## src/rtl/inst_issue.sv

```systemverilog
// inst_issue: replays a loaded instruction program to a PE column.
// It waits for every write-back to return before it reports completion.
module inst_issue #(
  parameter int INST_WIDTH = 64,
  parameter int DEPTH      = 16,
  parameter int PTR_W      = 4,
  parameter int CNT_W      = 8
) (
  input  logic                  clk,
  input  logic                  rst,
  input  logic                  ld_v,
  input  logic [INST_WIDTH-1:0] ld_inst,
  input  logic                  clr,
  input  logic                  start,
  input  logic [CNT_W-1:0]      passes,
  input  logic                  stall,
  input  logic                  wb_v,
  output logic                  inst_v,
  output logic [INST_WIDTH-1:0] inst,
  output logic                  busy,
  output logic                  done,
  output logic [PTR_W:0]        prog_len,
  output logic                  err
);
  typedef enum logic [1:0] {IDLE, ISSUE, DRAIN, DONE} state_t;
  state_t r_state, w_nxt;
  logic [INST_WIDTH-1:0] r_mem [DEPTH];
  logic [INST_WIDTH-1:0] r_inst, w_cur;
  logic [PTR_W-1:0] r_rd_ptr, w_rd_nxt;
  logic [PTR_W:0] r_len;
  logic [CNT_W-1:0] r_pass, w_pass_cur, w_pass_nxt, r_pend, w_pend_nxt;
  logic r_inst_v, r_busy, r_done, r_err;
  logic w_empty, w_go, w_fire, w_last, w_inc, w_ovf, w_unf, w_ld_ok, w_ld_err;
  assign w_empty    = r_len == '0 || passes == '0;
  assign w_go       = r_state == IDLE && start && !w_empty;
  assign w_fire     = (w_go || r_state == ISSUE) && !stall;
  assign w_cur      = r_mem[r_rd_ptr];
  assign w_last     = {1'b0, r_rd_ptr} == r_len - 1'b1;
  assign w_pass_cur = w_go ? passes : r_pass;
  assign w_inc      = w_fire && w_cur[INST_WIDTH-1];
  assign w_ovf      = w_inc && !wb_v && &r_pend;
  assign w_unf      = wb_v && !w_inc && r_pend == '0;
  assign w_pend_nxt = (w_inc && !wb_v && !w_ovf) ? r_pend + 1'b1 :
                      (wb_v && !w_inc && !w_unf) ? r_pend - 1'b1 : r_pend;
  // DEPTH is a power of two, so the top bit of the length marks a full buffer
  assign w_ld_ok    = r_state == IDLE && ld_v && !clr && !r_len[PTR_W];
  assign w_ld_err   = r_state == IDLE && ld_v && !clr && r_len[PTR_W];
  always_comb begin
    w_nxt      = r_state;
    w_rd_nxt   = r_rd_ptr;
    w_pass_nxt = w_pass_cur;
    if (r_state == IDLE && start) w_nxt = w_empty ? DONE : ISSUE;
    if (w_fire) begin
      w_rd_nxt = w_last ? '0 : r_rd_ptr + 1'b1;
      if (w_last) begin
        w_pass_nxt = w_pass_cur - 1'b1;
        if (w_pass_cur == CNT_W'(1)) w_nxt = DRAIN;
      end
    end
    if (r_state == DRAIN && w_pend_nxt == '0) w_nxt = DONE;
    if (r_state == DONE) w_nxt = IDLE;
  end
  always_ff @(posedge clk or posedge rst) begin
    if (rst) begin
      r_state  <= IDLE;
      r_rd_ptr <= '0;
      r_pass   <= '0;
      r_pend   <= '0;
      r_len    <= '0;
      r_inst_v <= 1'b0;
      r_inst   <= '0;
      r_busy   <= 1'b0;
      r_done   <= 1'b0;
      r_err    <= 1'b0;
    end else begin
      r_state  <= w_nxt;
      r_rd_ptr <= w_rd_nxt;
      r_pass   <= w_pass_nxt;
      r_pend   <= w_pend_nxt;
      r_inst_v <= w_fire;
      if (w_fire) r_inst <= w_cur;
      r_busy   <= w_nxt == ISSUE || w_nxt == DRAIN;
      // drain completion pulses on entry to DONE; an empty start pulses on leaving it
      r_done   <= (r_state == DRAIN && w_nxt == DONE) || (r_state == DONE && !r_done);
      r_err    <= r_err | w_ovf | w_unf | w_ld_err;
      if (r_state == IDLE) r_len <= clr ? '0 : w_ld_ok ? r_len + 1'b1 : r_len;
    end
  end
  always_ff @(posedge clk)
    if (w_ld_ok) r_mem[r_len[PTR_W-1:0]] <= ld_inst;
  assign inst_v   = r_inst_v;
  assign inst     = r_inst;
  assign busy     = r_busy;
  assign done     = r_done;
  assign prog_len = r_len;
  assign err      = r_err;
endmodule
```

## config.mk

```make
export PLATFORM = asap7
export DESIGN_NAME = inst_issue
export DESIGN_NICKNAME = d
export VERILOG_FILES = /design/src/rtl/inst_issue.sv
export SDC_FILE = /design/constraint.sdc
export NUM_CORES = 1
export LEC_CHECK = 0
export BUFFER_PORTS_ARGS = -buffer_cell BUFx2_ASAP7_75t_R
export CAP_MARGIN = 20
export CELL_PAD_IN_SITES_DETAIL_PLACEMENT = 0
export CELL_PAD_IN_SITES_GLOBAL_PLACEMENT = 1
export CORE_ASPECT_RATIO = 1.1
export CORE_MARGIN = 1.5
export CORE_UTILIZATION = 30
export CORNER = BC
export CTS_BUF_LIST = BUFx8_ASAP7_75t_R
export CTS_CLUSTER_DIAMETER = 40
export DETAILED_ROUTE_END_ITERATION = 7
export GPL_TIMING_DRIVEN = 0
export PLACE_DENSITY_LB_ADDON = 0.15
export SLEW_MARGIN = 20
export SYNTH_ARGS = -nofsm -noshare
export SYNTH_HDL_FRONTEND = slang
export SYNTH_SLANG_ARGS = --single-unit
```

## constraint.sdc

```tcl
# times in ps, capacitances in fF
create_clock -name clk -period 540 [get_ports clk]
set_input_delay 27 -clock clk [delete_from_list [all_inputs] [get_ports clk]]
set_output_delay 27 -clock clk [all_outputs]
set_load 2 [all_outputs]
```

Word-level counts from Yosys, hierarchy flattened
Memory sizes are Yosys's and may differ from the RTL's. Cells that the tools add are included.

Reductions and logical operators: 38. Multiplexer cells: 17. $add $sub $neg: 6. Eq/ne operators: 8. Bitwise gates (word level): 3.

Operators by type and width (count): two-way mux 8 bit (5); logical NOT 8 bit (3); logical AND 1 bit (17); subtractor 8 x 1 -> 8 bit, second input constant (2); two-way mux 2 bit (7); two-way mux 5 bit (2); logical NOT 1 bit (9); adder 8 x 1 -> 8 bit, second input constant (1); == test 2 bit, second input constant (4); == test 8 x 1 -> 1 bit, second input constant (1); AND reduction 8 bit (1); adder 5 x 1 -> 5 bit, second input constant (1); == test 4 x 5 -> 1 bit (1); logical NOT 5 bit (1); subtractor 5 x 1 -> 5 bit, second input constant (1); adder 4 x 1 -> 4 bit, second input constant (1); == test 2 x 1 -> 1 bit, second input constant (2); logical OR 1 bit (4); two-way mux 4 bit (1); OR 1 bit (3); logical NOT 2 bit (1); two-way mux 1 bit (2); AND reduction 2 bit (1); nonzero test 2 bit (1).

Memory bits (writable): 1024. Output and inout bits: 73. Bits in registers: 95. Logic and storage cells: 83. Memories kept: 1. Bits of input ports: 79.

Memory list: r_mem (depth 16, width 64, read ports 1, clocked after memory_dff 0, write ports 1, line 27) `logic [INST_WIDTH-1:0] r_mem [DEPTH];`.

Logic depth before layout (Yosys ltp)
Gate-level depths: netlist (run 1).

Depth after elaboration: 21. Gate-level depth with buffers: 12.

Worst setup path before layout (run 1)
Ideal clock, no wire load.

Path kind: flip-flop to flip-flop. Start: register r_state[0]. End: register r_busy (netlist: busy). Stages on the path, launching flop included: 12. Path slack: 244.2 ps. Buffers on the path: 2. Period minus slack after synthesis: 295.8 ps. Library setup time: 15.1 ps. Data arrival time: 280.7 ps. Path through: DFFASRHQNx1 > BUFx3 > AND3x4 > OA221x2 > OAI21x1 > INVx4 > AND4x1 > BUFx3 > AO221x1 > AND5x1 > AO31x2 > XNOR2x1.

Word-level cells in the longest chain between the ends: 19.

Ends and longest elaborated chain: from (decl) (line 26) `state_t r_state, w_nxt;`; from (signal assigned) (line 76) `r_state <= w_nxt;`; logical NOT 2 bit (line 35, 52); logical AND 1 bit (line 35, 52); logical AND 1 bit (line 35) `assign w_go = r_state == IDLE && start && !w_empty;`; logical OR 1 bit (line 36) `assign w_fire = (w_go || r_state == ISSUE) && !stall;`; logical AND 1 bit (line 36); logical AND 1 bit (line 40) `assign w_inc = w_fire && w_cur[INST_WIDTH-1];`; logical NOT 1 bit (line 42, 44); logical AND 1 bit (line 42, 44); [3 not listed]; two-way mux 8 bit (line 44) `(wb_v && !w_inc && !w_unf) ? r_pend - 1'b1 : r_pend;`; two-way mux 8 bit (line 43) `assign w_pend_nxt = (w_inc && !wb_v && !w_ovf) ? r_pend + 1'b1 :`; logical NOT 8 bit (line 60) `if (r_state == DRAIN && w_pend_nxt == '0) w_nxt = DONE;`; logical AND 1 bit (line 60); two-way mux 2 bit (line 60); two-way mux 2 bit (*) (line 61) `if (r_state == DONE) w_nxt = IDLE;`; == test 2 x 1 -> 1 bit / == test 2 bit (equally long branches) (line 82) `r_busy <= w_nxt == ISSUE || w_nxt == DRAIN;`; logical OR 1 bit (*) (line 82); to (signal assigned) (line 72) `r_busy <= 1'b0;`; to (signal assigned) (line 82); to (decl) (line 32) `logic r_inst_v, r_busy, r_done, r_err;`.

Every way passes the cells marked *; elsewhere a longest branch is shown, timed or not. A chain may end at the register's enable or synchronous reset.

Worst setup path in the final report (run 1)
Start: register r_len[1] (netlist: prog_len[1]). End: register r_busy (netlist: busy).

Word-level cells in the longest chain between the ends: 20.

Ends and longest elaborated chain: from (decl) (line 30) `logic [PTR_W:0] r_len;`; from (signal assigned) (line 86) `if (r_state == IDLE) r_len <= clr ? '0 : w_ld_ok ? r_len + 1'b1 : r_len;`; logical NOT 5 bit (line 34) `assign w_empty = r_len == '0 || passes == '0;`; logical OR 1 bit (line 34); logical NOT 1 bit (line 35); logical AND 1 bit (line 35); logical OR 1 bit (line 36); logical AND 1 bit (line 36); logical AND 1 bit (line 40); logical NOT 1 bit (line 42, 44); [4 not listed]; two-way mux 8 bit (line 44); two-way mux 8 bit (line 43); logical NOT 8 bit (line 60); logical AND 1 bit (line 60); two-way mux 2 bit (*) (line 60); two-way mux 2 bit (*) (line 61); == test 2 x 1 -> 1 bit / == test 2 bit (equally long branches) (line 82); logical OR 1 bit (*) (line 82).

Marked as above.

==> results.yml, run 1 <==
setup_path:
  arrival_ps: 443
  end_kind: "flop"
  critPathMaxStageDelay_ps: 39
  path_class: "reg -> reg"
  worstPathRequired_ps: 618
  crit_path_frequent_cell: "BUFx3"
  cp-start-kind: "flop"
  crit_fanout: 10
  slowest_stage: "OAI21x1"
  path_cells: "BUFx3 > NAND2x1 > OA221x2 > OAI21x1 > INVx4 > AND4x1 > BUFx3 > AO221x1 > AND5x1 > AO31x2 > XNOR2x1 > BUFx2"
sta:
  tightestPinTransition_ps: 148
  setup_violations: 0
  setup_slack_ps: 175
  finalHoldViolations: 0
  relSlewSlack_pct: 53.8
  final-max-slew-violation-count: 0
  post-route-period-util_pct: 67.7
  rsz0062_at_grt: "no"
  fmax_mhz: 2740
  fin_crit_ps: 365
  worst_clock_skew_ps: 6.96
  tns_ps: 0
pwr:
  combPwrFrac_pct: 38.5
  p_sw_share_pct: 35.8
  p_clk_share_pct: 26.8
  seqPwrFrac_pct: 34.7
  irDropWorstVdd_mv: 5.83
  p_int_w: 0.00662
  p_per_area_nw_per_um2: 12100
  power.switching_w: 0.00370
  leakagePower_nw: 570
placement:
  dpl.hpwl_um: 20000
  dp_slack_ps: 183
  io_buffers: 151
  routabilityCongestion: 0.591
synth:
  synth_cells: 5903
  synth_area_leader_cell: "DFFHQNx1"
  synth_seq_area_share_pct: 44.5
  synth.distinct_cells: 42
  ys_ff_latch: 1119
  synth_top_area_share_pct: 39.7
  synth.area.top_cells: "DFFHQNx1 (40%), AO21x1 (16%), NOR2x1 (12%)"
  ys_warn_count: 1
  syn_area_sq_um: 752
  syn_avg_cell_area_sq_um: 0.127
grt:
  track_usage_pct: 11.7
  grt_max_degree: 30
  grt_pass1_wl_um: 38000
  grt.overflow.total: 0
  grt_pass1_vias: 50300
cts:
  cts_buffer_depth: 4
  cts_num_sinks: 1119
  cts_resized: 0
  htree_levels: 4
  cts_hold_buf: 496
  path_clk_slew_ps: 12
  clk_latency_ps: 95
  cts_root_buffer: "BUFx8"
  cts_setup_buffers: 0
  numCtsBuffers: 150
  tritoncts: "built"
floorplanning:
  core.rowCount: 194
  fp.dieH_um: 55.5
  start_util_pct: 30.1
  dieArea_sq_um: 2820
  core_area_sq_um: 2500
  io_pins: 152
  die_width_um: 50.7
route:
  wl_per_cell_um: 3.88
  avgViaCountPerCell: 7.93
  dr_wl_m4_um: 2190
  route.detailed.drc: 0
  wl_m2_um: 11900
  vias: 58600
  firstDrtPassIters: 5
  drt-total-wl_um: 28700
  drt_iter0_markers: 1036
  m3RoutedLength_um: 13900
  ant_nets: 0
  dr.max_layer_used: "M7"
finish:
  final_cell_mix: "AO21x1 (1387), BUFx2 (1161), NOR2x1 (1041)"
  finalCoreUtilization_pct: 34.2
  final_common_cell: "AO21x1"
  antenna_cells: 0
  fillers: 12400
  nets: 6878
  areaGrowthSynthToFinish_pct: 13.5
  layout-drive-gt1-share_pct: 32.0
run:
  max-cap-violations: 0
status:
  status: "finished clean"
min_path:
  worstHoldPathType: "in -> reg"
[cell type report]
| cell class | instances | area [sq um] | share of cell area, % |
|---|---|---|---|
| buffer | 532 | 39.3 | 4.61 |
| clock buffer | 179 | 31.3 | 3.67 |
| clock inverter | 74 | 3.57 | 0.419 |
| inverter | 317 | 14.0 | 1.63 |
| multi-input combinational | 3934 | 364 | 42.7 |
| sequential | 1119 | 335 | 39.2 |
| tap | 486 | 14.2 | 1.66 |
| tie | 95 | 4.16 | 0.487 |
| timing repair buffer | 650 | 48.1 | 5.64 |
[cell usage after synthesis]
| master | instances |
|---|---|
| DFFHQNx1 | 1024 |
| OR4x1 | 4 |
| DFFASRHQNx1 | 95 |
| NAND2x1 | 235 |
| AND3x1 | 137 |
| AO32x1 | 3 |
| NOR2x1 | 1041 |
| XNOR2x2 | 17 |
| NAND3x1 | 3 |
| TIEHIx1 | 1 |
| NOR3x1 | 3 |
| OA221x2 | 1 |
| OA33x2 | 2 |
| AO221x1 | 3 |
| OR3x1 | 131 |
| AND2x2 | 322 |
| INVx4 | 1 |
| AOI221x1 | 1 |
| XNOR2x1 | 1 |
| BUFx3 | 8 |
| AO31x2 | 5 |
| AOI21x1 | 1 |
| OR5x1 | 3 |
| AO33x2 | 2 |
| OA31x2 | 2 |
| AO211x2 | 8 |
| INVx1 | 315 |
| AO21x1 | 1387 |
| BUFx5 | 10 |
| AOI22x1 | 1 |
| OA21x2 | 202 |
| XOR2x2 | 3 |
| AND5x1 | 7 |
| AND3x4 | 1 |
| OAI21x1 | 120 |
| BUFx2 | 514 |
| OA211x2 | 243 |
| OR2x2 | 23 |
| INVx2 | 1 |
| AOI211x1 | 11 |
| AND4x1 | 10 |
| OA22x2 | 1 |
[state kept, by name, summed over array words and instances, names as in the netlist]
name	cells
r_mem	1024
inst	64
r_pass	8
done	1
r_rd_ptr	4
prog_len	5
busy	1
r_state	2
inst_v	1
r_pend	8
err	1
[worst paths after layout]
kind | start | endpoint | slack (ps) | cells past startpoint
max in group asynchronous | rst | inst[34] | 401 | 10
min | ld_inst[7] | r_mem[12][7] | 15 | 7
max | prog_len[1] | busy | 175 | 12
min reg2reg | inst[42] | inst[42] | 39 | 1
max reg2reg | prog_len[1] | busy | 175 | 12
min in group asynchronous | rst | r_pass[5] | 21 | 8
[per-layer routing]
| metal | GRT usage (%) | vias up |
|---|---|---|
| M1 | - | 21300 |
| M2 | 27.3 | 33900 |
| M3 | 24.3 | 3035 |
| M4 | 3.22 | 423 |
| M5 | 1.86 | 8 |
| M6 | 0.0584 | 2 |
| M7 | 0 | - |
[power by group through the flow]
stage               registers [W]  clock network, W  logic [W]
CTS                       0.00358           0.00279    0.00396
floorplan                 0.00367                 0    0.00275
detailed placement        0.00368                 0    0.00385
global route              0.00359           0.00289    0.00410
finish                    0.00358           0.00276    0.00398
global placement          0.00369                 0    0.00384
[kinds of logic after synthesis]
group	count (synthesis)	synth area share, %
AOI/OAI and AO/OA	1993	25.5
buffers and inverters	849	7.08
xor gates and xnor gates	21	0.450
other	1	0.00581
DFF	1119	44.5
and+or+nand+nor	1920	22.5
[critical path, delay by kind of cell (launching register included)]
family	cells	cell delay [ps]
flip-flops	1	39
AO/OA/AOI/OAI	4	118
buffers and inverters	4	87
XOR/XNOR	1	16
AND/OR/NAND/NOR	3	86
[through the flow]
stage                     hold WS (ps)  cell area (sq um)  instances  total power (W)
final                             15.0                854       7386           0.0103
after detailed placement          37.9                782       6637          0.00753
after global routing              6.41                854       7386           0.0106
after floorplan                   29.1                756       5997          0.00642
after global placement            38.3                782       6634          0.00753
after CTS                       0.0460                854       7386           0.0103
Note: power is estimated with default switching activity, not from simulation.
==> inputs of run 2 (changes only) <==
Clock period 540 ps to 360 ps, I/O delays scaled along.
==> run 2 against run 1 <==
  * Cell count increased by 0.54%
  * Clock power increased by 50%
  * Wire length increased by 0.96%
  * Non-clock buffer count increased by 40
  * Cell area increased by 0.35%
  * Clock-buffer cell count unchanged
  * Combinational power increased by 51%
  * First-iteration DRC count increased by 3.8%
  * Global-route usage increased by 0.10 points
  * Sequential power increased by 50%
  * Fmax increased by 4.1%
  * Highest routed layer is now M6
==> results.yml, run 2 (synthesis gave the netlist of run 1 again) <==
finish:
  final_common_cell: "AO21x1"
  largest_register_ffs: 1024
  nets: 6918
  antenna_cells: 0
  finalCoreUtilization_pct: 34.3
  fillers: 12400
  areaGrowthSynthToFinish_pct: 13.9
  final_cell_mix: "AO21x1 (1387), BUFx2 (1199), NOR2x1 (1041)"
  fin_cells: 7426
  layout-drive-gt1-share_pct: 32.4
floorplanning:
  dieArea_sq_um: 2820
  core.rowCount: 194
  start_util_pct: 30.1
  fp.dieH_um: 55.5
  die_width_um: 50.7
  io_pins: 152
  core_area_sq_um: 2500
setup_path:
  cp-start-kind: "flop"
  r2r_setup_slack_ps: 9
  path_class: "reg -> reg"
  regToRegStartpoint: "r_rd_ptr[1]"
  r2r-end: "inst[36]"
  end_kind: "flop"
  arrival_ps: 428
  rr_worst_depth: 10
  worstPathRequired_ps: 437
  crit_fanout: 10
min_path:
  hp-start: "stall"
  worstHoldPathType: "in -> reg"
  whs_path_depth: 8
  min_to: "r_pend[7]"
sta:
  fin_crit_ps: 351
  worst_clock_skew_ps: 6.59
  post-route-period-util_pct: 97.5
  final-max-slew-violation-count: 0
  fmax_mhz: 2850
  rsz0062_at_grt: "no"
  tightestPinTransition_ps: 139
  setup_violations: 0
  finalHoldViolations: 0
  relSlewSlack_pct: 56.4
  setup_slack_ps: 8.89
  hold_slack_ps: 9.65
  tns_ps: 0
route:
  vias: 58900
  wl_m2_um: 11900
  wl_per_cell_um: 3.90
  ant_nets: 0
  firstDrtPassIters: 4
  drt-total-wl_um: 29000
  avgViaCountPerCell: 7.93
  dr_wl_m4_um: 2240
  route.detailed.drc: 0
  m3RoutedLength_um: 14100
  drt_iter0_markers: 1075
placement:
  dp_slack_ps: 2.75
  dpl.hpwl_um: 20000
  routabilityCongestion: 0.591
  placed_cells: 6637
  io_buffers: 151
grt:
  m4_usage_pct: 3.23
  grt_max_degree: 30
  m2_usage_pct: 27.5
  grt_pass1_vias: 50400
  grt.overflow.total: 0
  grt_most_used_layer: "M2"
  grtUsagem3_pct: 24.6
  grt_pass1_wl_um: 38200
  track_usage_pct: 11.8
status:
  status: "finished clean"
cts:
  clk_latency_ps: 96
  cts_num_sinks: 1119
  tritoncts: "built"
  cts_buffer_depth: 4
  htree_levels: 4
  cts_root_buffer: "BUFx8"
  path_clk_slew_ps: 12
  numCtsBuffers: 150
pwr:
  p_per_area_nw_per_um2: 18100
  irDropWorstVdd_mv: 8.73
  leakagePower_nw: 570
run:
  max-cap-violations: 0
[run 2: how the worst max path moves through the flow]
| stage | cells past startpoint | slack, ps | endpoint | from |
|---|---|---|---|---|
| 6_report | 10 | 9 | inst[36] | r_rd_ptr[1] |
| 5_1_grt | 10 | 1 | inst[36] | r_rd_ptr[1] |
| 4_1_cts | 8 | 8 | r_rd_ptr[1] | prog_len[1] |
| 3_5_place_dp | 10 | 3 | inst[3] | r_rd_ptr[1] |
| 3_3_place_gp | 10 | 4 | inst[3] | r_rd_ptr[1] |
| 2_1_floorplan | 11 | 64 | busy | r_state[0] |
[run 2: area by class of cell]
| class | instances | area, sq um | share of cell area (%) |
|---|---|---|---|
| multi-input cells | 3934 | 364 | 42.5 |
| plain buffers | 532 | 39.3 | 4.59 |
| tie cells | 95 | 4.16 | 0.485 |
| well taps | 486 | 14.2 | 1.65 |
| repair buffers | 690 | 51.1 | 5.96 |
| flip-flops and latches | 1119 | 335 | 39.1 |
| clock inverters | 74 | 3.57 | 0.417 |
| clock buffers | 179 | 31.3 | 3.66 |
| inverters | 317 | 14.0 | 1.63 |
[run 2: report_power, final]
part / internal, W / switching, W / total [W]
Clock: 0.00229 / 0.00186 / 0.00414
Sequential: 0.00520 / 0.000174 / 0.00537
Combinational: 0.00246 / 0.00353 / 0.00599
[run 2: critical path, cell delays in order, from the launching register on]
cell and delay [ps]:
DFFASRHQNx1 57, INVx2 25, BUFx2 31, BUFx2 34, BUFx2 38, BUFx2 42, OA21x2 27, OAI21x1 6
AND3x1 23, OA21x2 20, AO21x1 12
[run 2: per-layer routing]
layer  share of wire [%]  vias up
M1                     -    21400
M2                    41    34000
M3                    49     3082
M4                   7.7      434
M5                   2.3        6
M6                 0.059        0
M7                     0        -
[run 2: timing repair]
item / CTS / global route
endpoints found under the setup margin: 2 / 4
endpoints found under the hold margin: 1145 / 0
gates resized for setup: 1 / 0
setup buffers: 0 / 2
pin swaps: 0 / 1
hold buffers: 534 / 0
[run 2: per-stage QoR]
step / cell area (sq um) / total power (W)
2_1_floorplan: 756 / 0.00962
3_3_place_gp: 782 / 0.0113
3_5_place_dp: 782 / 0.0113
4_1_cts: 856 / 0.0155
5_1_grt: 857 / 0.0159
6_report: 857 / 0.0155
==> inputs of run 3 (changes only) <==
Settings changed: ABC_AREA set to 1, CELL_PAD_IN_SITES_GLOBAL_PLACEMENT 1 to 2.
==> run 3 against run 2 <==
  * Non-clock buffer count fell by 127
  * Global-route usage rose by 2.9 points
  * Hold slack improved by 5.1 ps
  * Combinational power rose by 67%
  * Critical path depth fell by 1
  * Die area fell by 2.2%
  * Critical path type unchanged
  * Critical endpoint is now inst[12]
==> results.yml, run 3 <==
status:
  status: "finished clean"
finish:
  layout.area.seq_sq_um: 335
  fin_cells: 6908
  fillers: 11900
  largest_register_ffs: 1024
  layout-drive-gt1-share_pct: 37.6
  antenna_cells: 0
  final_cell_mix: "BUFx2 (1064), DFFHQNx1 (1024), OA21x2 (930)"
  areaGrowthSynthToFinish_pct: 13.4
  final_common_cell: "BUFx2"
  multiInputGateArea_sq_um: 349
  finalCoreUtilization_pct: 34.3
  nets: 6403
route:
  route.detailed.drc: 0
  avgViaCountPerCell: 8.81
  vias: 60900
  ant_nets: 0
  wl_m2_um: 13600
  firstDrtPassIters: 5
  drt_iter0_markers: 1196
  wl_per_cell_um: 5.12
  dr_wl_m4_um: 3070
  drt-total-wl_um: 35300
  m3RoutedLength_um: 17400
synth:
  ys.flop_type: "DFFHQNx1"
  syn_avg_cell_area_sq_um: 0.134
  syn_area_sq_um: 735
  ys_ff_latch: 1119
  ys_async_sr_fraction_pct: 8.49
  synth_top_area_share_pct: 40.6
  synth_seq_area_share_pct: 45.5
  ys_warn_count: 1
  synth.area.top_cells: "DFFHQNx1 (41%), OA21x2 (13%), AO21x1 (10%)"
  synth_area_leader_cell: "DFFHQNx1"
  synth_cells: 5477
  ys_top_cells_by_count: "DFFHQNx1 (1024), OA21x2 (930), AO21x1 (859)"
  synth.distinct_cells: 40
  synth.most_common_cell: "DFFHQNx1"
floorplanning:
  core.rowCount: 191
  die_width_um: 50.2
  fp.dieH_um: 54.9
  core_area_sq_um: 2430
  dieArea_sq_um: 2760
  io_pins: 152
  start_util_pct: 30.2
run:
  max-cap-violations: 0
pwr:
  p_sw_share_pct: 38.5
  p_clk_share_pct: 19.6
  power.switching_w: 0.00817
  irDropWorstVdd_mv: 7.24
  p_int_w: 0.0131
  seqPwrFrac_pct: 33.2
  combPwrFrac_pct: 47.2
  leakagePower_nw: 517
  p_per_area_nw_per_um2: 25500
grt:
  grt.overflow.total: 0
  track_usage_pct: 14.8
  grt_pass1_wl_um: 44500
  grt_pass1_vias: 49400
  grt_max_degree: 37
cts:
  cts_num_sinks: 1119
  path_clk_slew_ps: 13
  tritoncts: "built"
  cts_buffer_depth: 3
  clk_latency_ps: 87
  htree_levels: 4
  numCtsBuffers: 143
  cts_root_buffer: "BUFx8"
sta:
  rsz0062_at_grt: "no"
  setup_violations: 0
  finalHoldViolations: 0
  fmax_mhz: 2780
  relSlewSlack_pct: 49.5
  fin_crit_ps: 360
  final-max-slew-violation-count: 0
  tightestPinTransition_ps: 162
  post-route-period-util_pct: 99.9
  worst_clock_skew_ps: 6.21
setup_path:
  crit_fanout: 19
  worstPathRequired_ps: 429
  path_class: "reg -> reg"
  r2r_setup_slack_ps: 0.3
  end_kind: "flop"
  cp-start-kind: "flop"
  rr_worst_depth: 9
  arrival_ps: 428
placement:
  io_buffers: 144
  placed_cells: 6195
  routabilityCongestion: 0.626
  dpl.hpwl_um: 24100
min_path:
  whs_path_depth: 7
  worstHoldPathType: "in -> reg"
[run 3: cell types whose count changed in the layout (fill, tap and decap cells not counted), moves of 130 or more]
cell / delta
AND2x2: -284
NOR2x1: -638
OA211x2: -180
BUFx2: -135
AO21x1: -528
OA21x2: +728
OR3x1: -130
NAND2x1: +541
[run 3: area by class of cell]
| class | instances | share of cell area [%] |
|---|---|---|
| buffer | 486 | 4.32 |
| clock buffer | 179 | 3.76 |
| clock inverter | 72 | 0.415 |
| inverter | 356 | 1.89 |
| multi-input combinational | 3514 | 41.9 |
| sequential | 1119 | 40.2 |
| tap | 478 | 1.67 |
| tie | 95 | 0.499 |
| timing repair buffer | 609 | 5.40 |
[run 3: power groups by stage]
stage	sequential, W	combinational [W]	clock [W]
2_1_floorplan	0.00714	0.00692	0
3_3_place_gp	0.00722	0.00964	0
3_5_place_dp	0.00721	0.00964	0
4_1_cts	0.00706	0.00989	0.00417
5_1_grt	0.00711	0.0102	0.00432
6_report	0.00706	0.0100	0.00417
[run 3: critical path, stage by stage (launching register included)]
cell and delay (ps):
DFFASRHQNx1 47, INVx2 16, NOR2x1 25, BUFx2 34, INVx2 26, BUFx3 42, BUFx3 36, OA211x2 37
OAI22x1 25, AO21x1 17
[run 3: kinds of logic (layout without fill, tap and decap cells)]
family | after synthesis | count (layout) | synth area share [%]
AO/OA/AOI/OAI | 2210 | 2210 | 31.4
XOR/XNOR | 17 | 17 | 0.371
buffers and inverters | 843 | 1702 | 6.99
flip-flops | 1119 | 1119 | 45.5
other | 1 | 95 | 0.00595
AND/OR/NAND/NOR | 1287 | 1287 | 15.7
[run 3: worst paths after layout]
check / from / end
hold reg to reg: inst[50] / inst[50]
min in group asynchronous: rst / inst[46]
setup / recovery: r_rd_ptr[0] / inst[12]
max in group asynchronous: rst / r_rd_ptr[2]
setup reg to reg: r_rd_ptr[0] / inst[12]
hold / removal: ld_inst[4] / r_mem[0][4]
[run 3: layer usage]
layer | vias to the layer above | share of wire, % | track usage (%)
M1 | 20000 | - | -
M2 | 36300 | 39 | 32.7
M3 | 4047 | 49 | 31.1
M4 | 564 | 8.7 | 4.31
M5 | 8 | 3.5 | 3.42
M6 | 0 | 0.011 | 0
M7 | - | 0 | 0
[run 3: what timing repair did]
item,4_1_cts,5_1_grt
endpoints found under the hold margin,1119,0
resized for setup,14,10
hold buffers,458,0
setup buffers,1,4
setup endpoints to repair,36,17
pin swaps,1,1
[run 3: through the flow]
step | hold slack (ps) | instance area, sq um | setup TNS, ps | setup WS (ps) | power [W]
final | 14.8 | 833 | 0 | 0.333 | 0.0212
after global routing | 7.37 | 833 | 0 | 0.239 | 0.0217
after detailed placement | 38.8 | 764 | -664 | -53.2 | 0.0168
after floorplan | 21.6 | 739 | 0 | 61.4 | 0.0141
after global placement | 38.4 | 763 | -661 | -53.1 | 0.0169
after CTS | 0.00663 | 833 | 0 | 0.581 | 0.0211
